File: src/rtl/ram_loader.sv
`default_nettype none
// ============================================================================
// Module      : ram_loader
// Description : Streams a checksummed block of words into RAM. The upstream
//               source presents len payload words followed by a single
//               checksum word.
// Revision    : 1.0 - initial release
// ============================================================================
module ram_loader #(
    parameter int ADDR_WIDTH = 5,
    parameter int WORD_SIZE  = 8,
    parameter int RAM_DEPTH  = 32
) (
    input  logic                  clk,
    input  logic                  rst,
    input  logic                  start,
    input  logic [ADDR_WIDTH-1:0] base_addr,
    input  logic [ADDR_WIDTH:0]   len,
    input  logic                  in_valid,
    input  logic [WORD_SIZE-1:0]  in_data,
    output logic                  in_ready,
    output logic                  ram_write_en,
    output logic [ADDR_WIDTH-1:0] ram_address,
    output logic [WORD_SIZE-1:0]  ram_write_data,
    output logic                  busy,
    output logic                  done,
    output logic                  err
);

    localparam logic [1:0] c_idle  = 2'd0;
    localparam logic [1:0] c_load  = 2'd1;
    localparam logic [1:0] c_check = 2'd2;
    localparam logic [1:0] c_fin   = 2'd3;

    localparam logic [ADDR_WIDTH:0]   c_depth    = (ADDR_WIDTH+1)'(RAM_DEPTH);
    localparam logic [ADDR_WIDTH:0]   c_len_one  = (ADDR_WIDTH+1)'(1);
    localparam logic [ADDR_WIDTH-1:0] c_last     = ADDR_WIDTH'(RAM_DEPTH - 1);
    localparam logic [ADDR_WIDTH-1:0] c_addr_one = ADDR_WIDTH'(1);

    logic [1:0]            r_state;
    logic [ADDR_WIDTH-1:0] r_ptr;
    logic [ADDR_WIDTH:0]   r_remaining;
    logic [WORD_SIZE-1:0]  r_sum;
    logic                  r_err;
    logic                  r_we;
    logic [ADDR_WIDTH-1:0] r_addr;
    logic [WORD_SIZE-1:0]  r_wdata;

    logic                  w_in_ready;
    logic                  w_xfer;
    logic [ADDR_WIDTH:0]   w_eff_len;
    logic [ADDR_WIDTH-1:0] w_next_ptr;

    assign w_in_ready = (r_state == c_load) || (r_state == c_check);
    assign w_xfer     = in_valid && w_in_ready;
    // Requests longer than the RAM are clipped so the pointer never laps itself
    assign w_eff_len  = (len > c_depth) ? c_depth : len;
    assign w_next_ptr = (r_ptr == c_last) ? '0 : r_ptr + c_addr_one;

    always_ff @(posedge clk) begin
        if (rst) begin
            r_state     <= c_idle;
            r_ptr       <= '0;
            r_remaining <= '0;
            r_sum       <= '0;
            r_err       <= 1'b0;
            r_we        <= 1'b0;
            r_addr      <= '0;
            r_wdata     <= '0;
        end else begin
            r_we <= 1'b0;
            case (r_state)
                c_idle: begin
                    if (start) begin
                        r_ptr       <= base_addr;
                        r_remaining <= w_eff_len;
                        r_sum       <= '0;
                        r_err       <= 1'b0;
                        r_state     <= (w_eff_len != '0) ? c_load : c_check;
                    end
                end
                c_load: begin
                    if (w_xfer) begin
                        r_we        <= 1'b1;
                        r_addr      <= r_ptr;
                        r_wdata     <= in_data;
                        r_sum       <= r_sum + in_data;
                        r_ptr       <= w_next_ptr;
                        r_remaining <= r_remaining - c_len_one;
                        if (r_remaining == c_len_one) begin
                            r_state <= c_check;
                        end
                    end
                end
                c_check: begin
                    if (w_xfer) begin
                        r_err   <= (in_data != r_sum);
                        r_state <= c_fin;
                    end
                end
                default: begin
                    r_state <= c_idle;
                end
            endcase
        end
    end

    assign in_ready       = w_in_ready;
    assign ram_write_en   = r_we;
    assign ram_address    = r_addr;
    assign ram_write_data = r_wdata;
    assign busy           = (r_state != c_idle);
    assign done           = (r_state == c_fin);
    assign err            = r_err;

endmodule
`default_nettype wire

File: config.mk
export PLATFORM = ihp-sg13g2
export DESIGN_NAME = ram_loader
export DESIGN_NICKNAME = d
export VERILOG_FILES = /design/src/rtl/ram_loader.sv
export SDC_FILE = /design/constraint.sdc
export NUM_CORES = 1
export LEC_CHECK = 0
export ABC_CLOCK_PERIOD_IN_PS = 1860
export BUFFER_PORTS_ARGS = -buffer_cell sg13g2_buf_2
export CORE_UTILIZATION = 40
export CTS_CLUSTER_SIZE = 8
export DETAILED_ROUTE_END_ITERATION = 10
export GPL_TIMING_DRIVEN = 0
export SYNTH_ARGS = -nofsm -noshare
export SYNTH_HDL_FRONTEND = slang
export SYNTH_SLANG_ARGS = --single-unit
export TNS_END_PERCENT = 50
File: constraint.sdc
create_clock -name clk -period 1.86 [get_ports clk]
set_input_delay 0.093 -clock clk [delete_from_list [all_inputs] [get_ports clk]]
set_output_delay 0.093 -clock clk [all_outputs]
set_load 0.05 [all_outputs]
Yosys cells after proc, flatten, opt, wreduce, memory -nomap -nowiden --
Index checks and enable logic that the tools add are counted.
Word-level totals: word-level logic and storage cells 56, bits in writable memories 0, output and inout port bits 18, memories kept 0, register bits after elaboration 36, ROM bits 0, latch bits 0, input bits 23
Cells by class: shift operators 0, divide/modulo/power cells 0, multipliers 0, reduce and logical (&&, ||, !) cells 12, bitwise gates (word level) 1, $lt $le $gt $ge 1, add/subtract/negate cells 3, mux-type cells 21, eq/ne operators 10
Operators by type and width (count):
- $mux 6 | 3
- $mux 8 | 2
- $pmux 8 s2 | 1
- $mux 5 | 3
- $pmux 6 s2 | 1
- $mux 2 | 5
- $pmux 5 s2 | 1
- $add 8x8->8 | 1
- $ne 8x8->1 | 1
- $eq 6x1->1 const B | 1
- $gt 6x6->1 const B | 1
- $ne 2x2->1 const B | 3
- $pmux 2 s3 | 1
- $reduce_and 3->1 | 2
- $reduce_bool 2->1 | 3
- $reduce_bool 6->1 | 1
- $sub 6x1->6 const B | 1
- $add 5x1->5 const B | 1
- $eq 5x5->1 const B | 1
- $eq 2x2->1 const B | 2
- $reduce_and 4->1 | 1
- $mux 1 | 3
- $eq 2x1->1 const B | 1
- $logic_not 2->1 | 1
- 7 further kinds | 7

Depth between registers and ports, before layout --
Gate-level depths: netlist (run 1).
depth in word-level cells 6, gate-level depth with buffers 8, mapped depth without buffers 7

Least setup slack after synthesis (run 1) --
Ideal clock, no wire load.
path kind reg2reg, from reg r_sum[0], to reg r_sum[6], slack 0.550 ns, required time 1.738 ns, setup time 0.122 ns, buffers on the path 0, cell stages (with the launch flop) 8, arrival time 1.188 ns, cells stage by stage dfrbpq_1 nand3_1 a221oi_1 o21ai_1 a221oi_1 nor2_1 or4_1 nand4_1
Between the ends: longest elaborated chain between the ends 3
Ends and longest elaborated chain:
- start, declared | line 43 | logic [WORD_SIZE-1:0] r_sum;
- start signal, assigned | line 87 | r_sum <= r_sum + in_data;
- $add 8x8->8 | line 87
- $mux 8 | line 83 | if (w_xfer) begin
- $pmux 8 s2 | line 72 | case (r_state)
Every way passes these cells. The select of a mux whose other input is x is not followed. A chain may end at the register's enable or synchronous reset.

Final worst setup path (run 1) --
from reg r_state[0], to out in_ready
Between the ends: longest elaborated chain between the ends 2
Ends and longest elaborated chain:
- start, declared | line 40 | logic [1:0] r_state;
- start signal, assigned | line 62 | r_state <= c_idle;
- start signal, assigned | line 79 | r_state <= (w_eff_len != '0) ? c_load : c_check;
- start signal, assigned | line 91 | r_state <= c_check;
- $eq 2x1->1 / $eq 2x2->1 (equally long branches) | line 54 | assign w_in_ready = (r_state == c_load) || (r_state == c_check);
- $logic_or 1x1->1 (*) | line 54
- end, declared | line 21 | output logic in_ready,
Every way passes the cells marked *; elsewhere a longest branch is shown, timed or not.

==> flow_summary_export.csv, run 1 <==
group,metric,value,unit
timing,clock.fmax,609,MHz
setup_path,critPathMaxFanout,8,
die,io_pins,41,
min_path,hold_path.startpoint,"rst",
power,pwr-share-clk,19.1,%
grt,grt_util_all_layers,6.60,%
setup_path,crit_slowest_cell,"dfrbpq_1",
die,initial_core_util,40.9,%
placement,dp_slack,0.317,ns
clock_tree,ctsResizeCount,0,
timing,post-route-period-util,88.3,%
die,rows,26,
clock_tree,clk_latency,0.22,ns
placement,io_buffers,40,
clock_tree,cts_hold_buf,0,
synth,yosys_warnings,1,
detailed_routing,wire_per_inst,21.8,um
die,die_width,135,um
detailed_routing,drc,0,
timing,maxSlewHeadroom,89.9,%
power,p_int,1.46,mW
detailed_routing,routed-wl-metal4,283,um
timing,slew_violations,0,
grt,grt_max_degree,9,
timing,worst_slack,0.218,ns
timing,fin_skew,0.00620,ns
status,status,"completed",
grt,grt_pass1_vias,2230,
clock_tree,numCtsBuffers,9,
clock_tree,cts.path.max_buffers,2,
layout,final_common_cell,"nand2_1",
min_path,hold_depth,2,
clock_tree,cts_setup_buffers,0,
setup_path,worst_ep_arrival_time,1.55,ns
die,fp.dieH,135,um
grt,antenna_found_initial,0,
layout,final_area,0.00487,mm2
synth,avgSynthCellArea,14.1,um2
min_path,hold_path.class,"in -> reg",
grt,grt_overflow,0,
power,p_leak,318,nW
timing,drv_fanout,0,
timing,final-hold-violation-count,0,
clock_tree,cts_tree,"done",
setup_path,rr_worst_depth,7,
detailed_routing,drt-metal2-wl,4.51,mm
placement,place_inst,372,
placement,place_area,0.00471,mm2
layout,area_growth,21.8,%
detailed_routing,via_per_inst,5.65,
flow_run,max_cap_viol_count,0,
clock_tree,cts-root-buf,"buf_4",
synth,ys_ff_latch,36,
layout,nNetsFinal,406,
setup_path,crit_required,1.77,ns
power,p_comb_share,20.2,%
die,coreArea,0.00977,mm2
placement,dp_hpwl,6.64,mm
setup_path,worstSetupEndpointType,"primary output",
timing,finalSetupViolCount,0,
power,power.switching,474,uW
setup_path,crit_chain,"buf_1 > buf_1 > nand2b_1 > buf_1 > buf_1 > nand2_1 > buf_2",
clock_tree,cts_htree_levels,3,
setup_path,critPathLaunchType,"flip-flop",
layout,drive_above_1_share,14.0,%
grt,grt_pass1_wl,13.3,mm
detailed_routing,drt_iter0_drc,106,
synth,syn_inst,283,
setup_path,cpPeakStageDelay,0.24,ns
synth,synth_cell_types,30,
detailed_routing,wl,8.41,mm
setup_path,r2r_end,"r_sum[6]$_SDFFE_PP0P_",
setup_path,regToRegSetupSlack,0.28,ns
placement,gp_congestion,0.469,
power,peakVddDrop,0.00227,V
timing,tightest_slew,0.253,ns
synth,synthesis.area,0.00400,mm2
timing,rsz0062_at_grt,"false",
die,die-area,0.0182,mm2
detailed_routing,num_vias,2177,
detailed_routing,dr_wl_metal3,3.61,mm
layout,final_core_util,49.8,%
timing,period_minus_slack,1.64,ns
setup_path,cpMostUsedCell,"buf_1",
detailed_routing,drtPass1Iterations,4,
power,switching_share,24.5,%
setup_path,crit_type,"reg -> out",
min_path,holdPathEnd,"ram_write_en$_SDFF_PP0_",
clock_tree,clk_pin_slew,0.04,ns
power,seqPwrFrac,60.7,%
power,power_density,398,mW/mm2
layout,final_cell_mix,"45 x nand2_1, 42 x buf_2, 40 x a21oi_1, 36 x dfrbpq_1, 36 x tiehi",
layout,fill_cells,612,
clock_tree,cts.sinks,36,
layout,final_cells,385,
timing,finalSetupTns,0,ns
die,nWellTaps,0,
synth,seq_area_frac_synth,44.1,%
layout,diodes,0,
setup_path,r2r_start,"r_sum[0]$_SDFFE_PP0P_",
detailed_routing,ant_nets,0,
synthesized netlist by cell type:
cell / number / area [um2]
nand2b_1: 8 / 72.6
or4_1: 3 / 43.5
a21oi_1: 40 / 363
a221oi_1: 9 / 131
a22oi_1: 3 / 32.5
xnor2_1: 3 / 43.5
inv_1: 18 / 98.0
or2_2: 1 / 10.9
xor2_1: 4 / 58.1
nor2_1: 14 / 102
a21o_1: 4 / 50.8
nand2_1: 45 / 327
buf_1: 13 / 94.3
buf_2: 2 / 18.1
o21ai_1: 29 / 263
or2_1: 8 / 72.6
tiehi: 1 / 7.26
nand3_1: 5 / 45.4
dfrbpq_1: 36 / 1760
nand3b_1: 1 / 12.7
nor3_1: 6 / 54.4
and3_1: 2 / 25.4
and2_1: 6 / 54.4
mux2_1: 1 / 18.1
and4_1: 1 / 14.5
nor2b_1: 5 / 45.4
or3_1: 2 / 25.4
a21oi_2: 2 / 29.0
nand4_1: 6 / 65.3
nor4_1: 5 / 54.4
through the flow:
stage	total power [mW]	hold slack, ns
finish	1.93	0.0669
global route	2.04	0.0479
CTS	1.95	0.0492
detailed placement	1.58	0.287
global placement	1.55	0.279
floorplan	1.44	0.173
worst max path at each step:
stage                       startpoint               endpoint  slack [ns]  depth (start not counted)
5_1_grt        r_state[0]$_SDFFE_PP0P_               in_ready        0.07                          7
3_5_place_dp     r_sum[0]$_SDFFE_PP0P_  r_sum[6]$_SDFFE_PP0P_        0.32                          7
6_report       r_state[0]$_SDFFE_PP0P_               in_ready        0.22                          7
4_1_cts        r_state[0]$_SDFFE_PP0P_               in_ready        0.21                          7
2_1_floorplan    r_sum[0]$_SDFFE_PP0P_  r_sum[6]$_SDFFE_PP0P_        0.55                          7
3_3_place_gp     r_sum[0]$_SDFFE_PP0P_  r_sum[6]$_SDFFE_PP0P_        0.36                          7
layout make-up:
class	instances	area (um2)	share of cell area, %
Multi-Input combinational cell	213	2010	41.4
Buffer	15	112	2.31
Tie cell	36	261	5.37
Sequential cell	36	1760	36.2
Clock inverter	4	21.8	0.447
Timing Repair Buffer	54	464	9.55
Inverter	18	98.0	2.01
Clock buffer	9	131	2.68
logic make-up (layout without fill, tap and decap cells):
kind of cell    count (synthesis)  after routing  share of synthesized area (%)
mux                             1              1                          0.454
buf+inv                        33            100                           5.27
flops                          36             36                           44.1
xor+xnor                        7              7                           2.54
compound gates                 87             87                           21.8
simple gates                  118            118                           25.7
other cells                     1             36                          0.182
sequential cells by signal (all words and copies together), names as in the netlist:
register,count
r_ptr,5
r_sum,8
ram_address,5
r_remaining,6
r_state,2
ram_write_en,1
ram_write_data,8
err,1
worst max-delay path, delay by kind of cell (launching register included):
| family | cells | cell delay, ns |
|---|---|---|
| buffers and inverters | 5 | 0.80 |
| AND/OR/NAND/NOR | 2 | 0.29 |
| flip-flops | 1 | 0.24 |
routing by layer:
layer	share of wire [%]	GRT usage, %	vias to the layer above
Metal1	-	-	1181
Metal2	54	17.3	959
Metal4	3.4	0	0
Metal5	0	0	-
Metal3	43	10.0	37
power by group through the flow:
| stage | Clock (mW) | Combinational, mW | Sequential [mW] |
|---|---|---|---|
| floorplan | 0 | 0.239 | 1.20 |
| global placement | 0 | 0.365 | 1.18 |
| detailed placement | 0 | 0.390 | 1.19 |
| CTS | 0.385 | 0.392 | 1.17 |
| global route | 0.421 | 0.436 | 1.18 |
| finish | 0.370 | 0.391 | 1.17 |
Note: power is estimated with default switching activity, not from simulation.
==> run 2, diff against run 1 <==
==> constraint.sdc (replaced) <==
create_clock -name clk -period 1.86 [get_ports clk]
set_input_delay 0.279 -clock clk [delete_from_list [all_inputs] [get_ports clk]]
set_output_delay 0.279 -clock clk [all_outputs]
set_load 0.05 [all_outputs]
==> run 2 against run 1 <==
Setup slack lost 0.049 ns; critical endpoint unchanged; critical path type unchanged; maximum frequency shrank 2.9%; largest power group unchanged; hold slack gained 0.18 ns; register-to-register slack is essentially flat; global-route usage is the same; sequential power is essentially flat; highest routed layer unchanged.
==> flow_summary_export.csv, run 2 (synthesized netlist as in run 1, its figures left out) <==
group,metric,value,unit
timing,clock.fmax,591,MHz
layout,final-seq-area,0.00176,mm2
timing,tightest_slew,0.253,ns
setup_path,crit_type,"reg -> out",
layout,final_cell_mix,"45 x nand2_1, 43 x buf_2, 40 x a21oi_1, 36 x dfrbpq_1, 36 x tiehi",
die,die-area,0.0182,mm2
setup_path,worst_ep_arrival_time,1.41,ns
timing,drv_fanout,0,
clock_tree,numCtsBuffers,9,
power,peakVddDrop,0.00227,V
layout,multi_input_area,0.00202,mm2
flow_run,max_cap_viol_count,0,
layout,drive_above_1_share,14.5,%
status,status,"completed",
min_path,hold_path.class,"in -> reg",
setup_path,cpMostUsedCell,"buf_1",
timing,finalSetupTns,0,ns
detailed_routing,num_vias,2199,
clock_tree,cts.sinks,36,
grt,grt_util_all_layers,6.60,%
placement,io_buffers,40,
grt,grtUsagemetal3,10.0,%
timing,finalSetupViolCount,0,
placement,gp_congestion,0.469,
timing,maxSlewHeadroom,89.9,%
setup_path,crit_required,1.58,ns
layout,diodes,0,
clock_tree,cts_tree,"done",
die,nWellTaps,0,
clock_tree,cts_htree_levels,3,
power,p_leak,317,nW
timing,fin_skew,0.00544,ns
detailed_routing,wire_per_inst,21.9,um
clock_tree,clk_pin_slew,0.04,ns
timing,period_minus_slack,1.69,ns
grt,grt_pass1_vias,2230,
die,io_pins,41,
placement,dp_slack,0.185,ns
timing,slew_violations,0,
grt,top_usage_layer,"Metal2",
detailed_routing,via_per_inst,5.71,
setup_path,crit_slowest_cell,"dfrbpq_1",
grt,grt_pass1_wl,13.3,mm
die,coreArea,0.00977,mm2
die,fp.dieH,135,um
grt,grt_overflow,0,
layout,final_common_cell,"nand2_1",
clock_tree,cts-root-buf,"buf_4",
layout,area_growth,22.0,%
layout,nNetsFinal,406,
setup_path,crit_chain,"buf_1 > buf_1 > nand2b_2 > buf_1 > buf_1 > nand2_1 > buf_2",
setup_path,worstSetupEndpointType,"primary output",
setup_path,critPathMaxFanout,8,
die,rows,26,
timing,post-route-period-util,90.9,%
timing,worst_slack,0.169,ns
die,initial_core_util,40.9,%
grt,grt_max_degree,9,
detailed_routing,drc,0,
timing,rsz0062_at_grt,"false",
clock_tree,cts.path.max_buffers,2,
detailed_routing,drtPass1Iterations,4,
grt,grt_util_metal2,17.3,%
layout,fill_cells,613,
timing,final-hold-violation-count,0,
die,die_width,135,um
power,power_density,398,mW/mm2
clock_tree,clk_latency,0.22,ns
grt,antenna_found_initial,0,
setup_path,cpPeakStageDelay,0.19,ns
detailed_routing,ant_nets,0,
placement,dp_hpwl,6.64,mm
grt,metal4_usage,0,%
setup_path,critPathLaunchType,"flip-flop",
detailed_routing,drt_iter0_drc,126,
detailed_routing,wl,8.42,mm
-- run 2: cell types whose count changed in the layout (fill, tap and decap cells not counted) --
cell / previous run / this run
nand2b_1: 8 / 7
buf_1: 27 / 26
buf_2: 42 / 43
nand2b_2: 0 / 1
-- run 2: final timing paths --
path,start,endpoint,slack [ns],cells past startpoint
max,r_state[1]$_SDFFE_PP0P_,in_ready,0.17,7
min,rst,ram_write_en$_SDFF_PP0_,0.25,2
max reg2reg,r_sum[0]$_SDFFE_PP0P_,r_sum[6]$_SDFFE_PP0P_,0.28,7
min reg2reg,ram_address[1]$_SDFFE_PP0P_,ram_address[1]$_SDFFE_PP0P_,0.30,2
-- run 2: timing repair --
item / 4_1_cts / 5_1_grt
gates resized for setup: 0 / 2
setup endpoints to repair: 0 / 1
hold buffers: 0 / 0
setup buffers: 0 / 0
-- run 2: area by class of cell --
cell class	instances	area share, %
tie	36	5.36
buffer	15	2.31
sequential	36	36.2
timing repair buffer	54	9.57
clock buffer	9	2.68
multi-input combinational	213	41.4
inverter	18	2.01
clock inverter	4	0.447
-- run 2: metal layers --
metal / vias to the layer above / wire length, um
Metal1: 1180 / -
Metal2: 972 / 4510
Metal3: 47 / 3630
Metal4: 0 / 289
Metal5: - / 0
-- run 2: stage by stage --
| stage | hold WS (ns) | instances | utilization (%) | cell area (um2) | power [mW] |
|---|---|---|---|---|---|
| finish | 0.246 | 385 | 49.9 | 4870 | 1.94 |
| global route | 0.234 | 385 | 49.9 | 4870 | 2.04 |
| CTS | 0.235 | 385 | 49.8 | 4870 | 1.95 |
| detailed placement | 0.291 | 372 | 48.3 | 4710 | 1.58 |
| global placement | 0.284 | 358 | 47.2 | 4610 | 1.55 |
| floorplan | 0.273 | 318 | - | 4250 | 1.44 |
-- run 2: worst max-delay path: cells and delay by family, from the launching register on --
family | cells | cell delay (ns)
buffers and inverters | 5 | 0.75
and+or+nand+nor | 2 | 0.26
DFF | 1 | 0.19
-- run 2: power by group --
| group | internal, mW | switching (mW) | total (mW) |
|---|---|---|---|
| logic | 0.140 | 0.251 | 0.392 |
| registers | 1.14 | 0.0360 | 1.17 |
| clock network | 0.184 | 0.189 | 0.373 |
==> run 3, diff against run 2 <==
- CORE_ASPECT_RATIO: not set -> 1.5
==> run 3 against run 2 <==
Flip-flop and latch count unchanged; register-to-register slack got worse by 0.02 ns; wire length increased by 6.0%; critical path type unchanged.
==> flow_summary_export.csv, run 3 (synthesized netlist as in run 1, its figures left out) <==
group,metric,value,unit
layout,final_cell_mix,"44 x nand2_1, 44 x buf_2, 40 x a21oi_1, 36 x dfrbpq_1, 36 x tiehi",
placement,io_buffers,40,
grt,metal4_usage,0.135,%
die,nWellTaps,0,
min_path,hold_path.startpoint,"rst",
power,p_comb_share,20.7,%
timing,final-hold-violation-count,0,
grt,top_usage_layer,"Metal2",
timing,slew_violations,0,
placement,place_inst,372,
grt,grt_util_metal2,21.0,%
setup_path,worst_ep_arrival_time,1.40,ns
die,fp.dieH,157,um
power,power.switching,482,uW
timing,period_minus_slack,1.68,ns
die,die_width,117,um
timing,clock.fmax,594,MHz
clock_tree,cts_tree,"done",
timing,finalSetupTns,0,ns
detailed_routing,wl,8.93,mm
layout,diodes,0,
setup_path,critPathMaxFanout,8,
flow_run,max_cap_viol_count,0,
setup_path,crit_path_start,"r_state[0]$_SDFFE_PP0P_",
grt,grt_max_degree,9,
layout,fill_cells,620,
layout,nNetsFinal,407,
detailed_routing,num_vias,2241,
placement,gp_congestion,0.509,
grt,grt_pass1_vias,2215,
power,p_int,1.46,mW
timing,whs,0.235,ns
clock_tree,cts.sinks,36,
grt,grtUsagemetal3,8.87,%
die,coreArea,0.00981,mm2
setup_path,worstSetupEndpointType,"primary output",
detailed_routing,drtPass1Iterations,4,
placement,dp_hpwl,7.23,mm
die,rows,32,
timing,tightest_slew,0.249,ns
die,io_pins,41,
power,switching_share,24.8,%
timing,rsz0062_at_grt,"false",
grt,grt_util_all_layers,7.03,%
power,seqPwrFrac,60.4,%
power,peakVddDrop,0.00437,V
setup_path,critPathLaunchType,"flip-flop",
power,pwr-share-clk,18.9,%
timing,fin_skew,0.00458,ns
setup_path,crit_required,1.58,ns
setup_path,r2r_start,"r_state[0]$_SDFFE_PP0P_",
detailed_routing,drc,0,
grt,grt_overflow,0,
die,initial_core_util,40.7,%
clock_tree,cts_htree_levels,3,
power,p_leak,321,nW
timing,maxSlewHeadroom,90.1,%
clock_tree,cts.path.max_buffers,2,
layout,drive_above_1_share,14.8,%
clock_tree,clk_latency,0.22,ns
clock_tree,cts_hold_buf,0,
layout,area_growth,22.2,%
clock_tree,clk_pin_slew,0.04,ns
min_path,hold_path.class,"in -> reg",
timing,post-route-period-util,90.5,%
power,power_density,399,mW/mm2
grt,grt_pass1_wl,14.1,mm
detailed_routing,via_per_inst,5.81,
die,die-area,0.0184,mm2
clock_tree,cts-root-buf,"buf_4",
layout,final_cells,386,
setup_path,crit_type,"reg -> out",
status,status,"completed",
grt,antenna_found_initial,0,
detailed_routing,ant_nets,0,
timing,drv_fanout,0,
timing,finalSetupViolCount,0,
clock_tree,numCtsBuffers,9,
detailed_routing,drt_iter0_drc,204,
detailed_routing,wire_per_inst,23.1,um
==> run 3: changes by cell type in the layout (fill, tap and decap cells not counted) <==
cell / before / now
nand2_2: 0 / 1
nand2_1: 45 / 44
nand2b_1: 7 / 8
buf_2: 43 / 44
nand2b_2: 1 / 0
==> run 3: repair_timing <==
| item | 4_1_cts | 5_1_grt |
|---|---|---|
| gates resized for setup | 0 | 3 |
| endpoints found under the setup margin | 1 | 9 |
| pin swaps | 0 | 0 |
| setup buffers | 1 | 0 |
==> run 3: final timing paths <==
path	to	slack, ns	depth (start not counted)
max reg2reg	ram_write_data[7]$_SDFFE_PP0P_	0.26	10
max	in_ready	0.18	7
min reg2reg	ram_write_data[0]$_SDFFE_PP0P_	0.30	2
min	ram_write_en$_SDFF_PP0_	0.24	2
==> run 3: per-layer routing <==
metal | wire (um) | vias to the layer above | part of all wire, %
Metal1 | - | 1184 | -
Metal4 | 453 | 0 | 5.1
Metal2 | 5080 | 985 | 57
Metal3 | 3390 | 72 | 38
Metal5 | 0 | - | 0
==> run 3: cell type report <==
cell class | instances | area [um2] | area share (%)
Clock inverter | 4 | 21.8 | 0.446
Multi-Input combinational cell | 213 | 2020 | 41.3
Buffer | 15 | 112 | 2.30
Inverter | 18 | 98.0 | 2.01
Clock buffer | 9 | 131 | 2.68
Sequential cell | 36 | 1760 | 36.1
Tie cell | 36 | 261 | 5.35
Timing Repair Buffer | 55 | 475 | 9.74
==> run 3: through the flow <==
step           util (%)  power (mW)  cell area [um2]  setup slack (ns)
2_1_floorplan         -        1.44             4250             0.515
3_3_place_gp       47.0        1.55             4610             0.218
3_5_place_dp       48.0        1.58             4710            0.0917
4_1_cts            49.7        1.96             4870            0.0737
5_1_grt            49.7        2.04             4880            0.0638
6_report           49.7        1.95             4880             0.176
==> run 3: worst max-delay path, cell delays in order (launching register included) <==
cell and delay, ns:
dfrbpq_1 0.23, buf_1 0.16, buf_2 0.16, nand2b_1 0.12
buf_1 0.11, buf_1 0.17, nand2_1 0.08, buf_2 0.15
==> run 3: power by group through the flow <==
stage / registers [mW] / logic, mW / clock network (mW)
6_report: 1.18 / 0.402 / 0.368
5_1_grt: 1.18 / 0.444 / 0.414
4_1_cts: 1.18 / 0.399 / 0.381
3_5_place_dp: 1.19 / 0.395 / 0
3_3_place_gp: 1.19 / 0.367 / 0
2_1_floorplan: 1.20 / 0.239 / 0
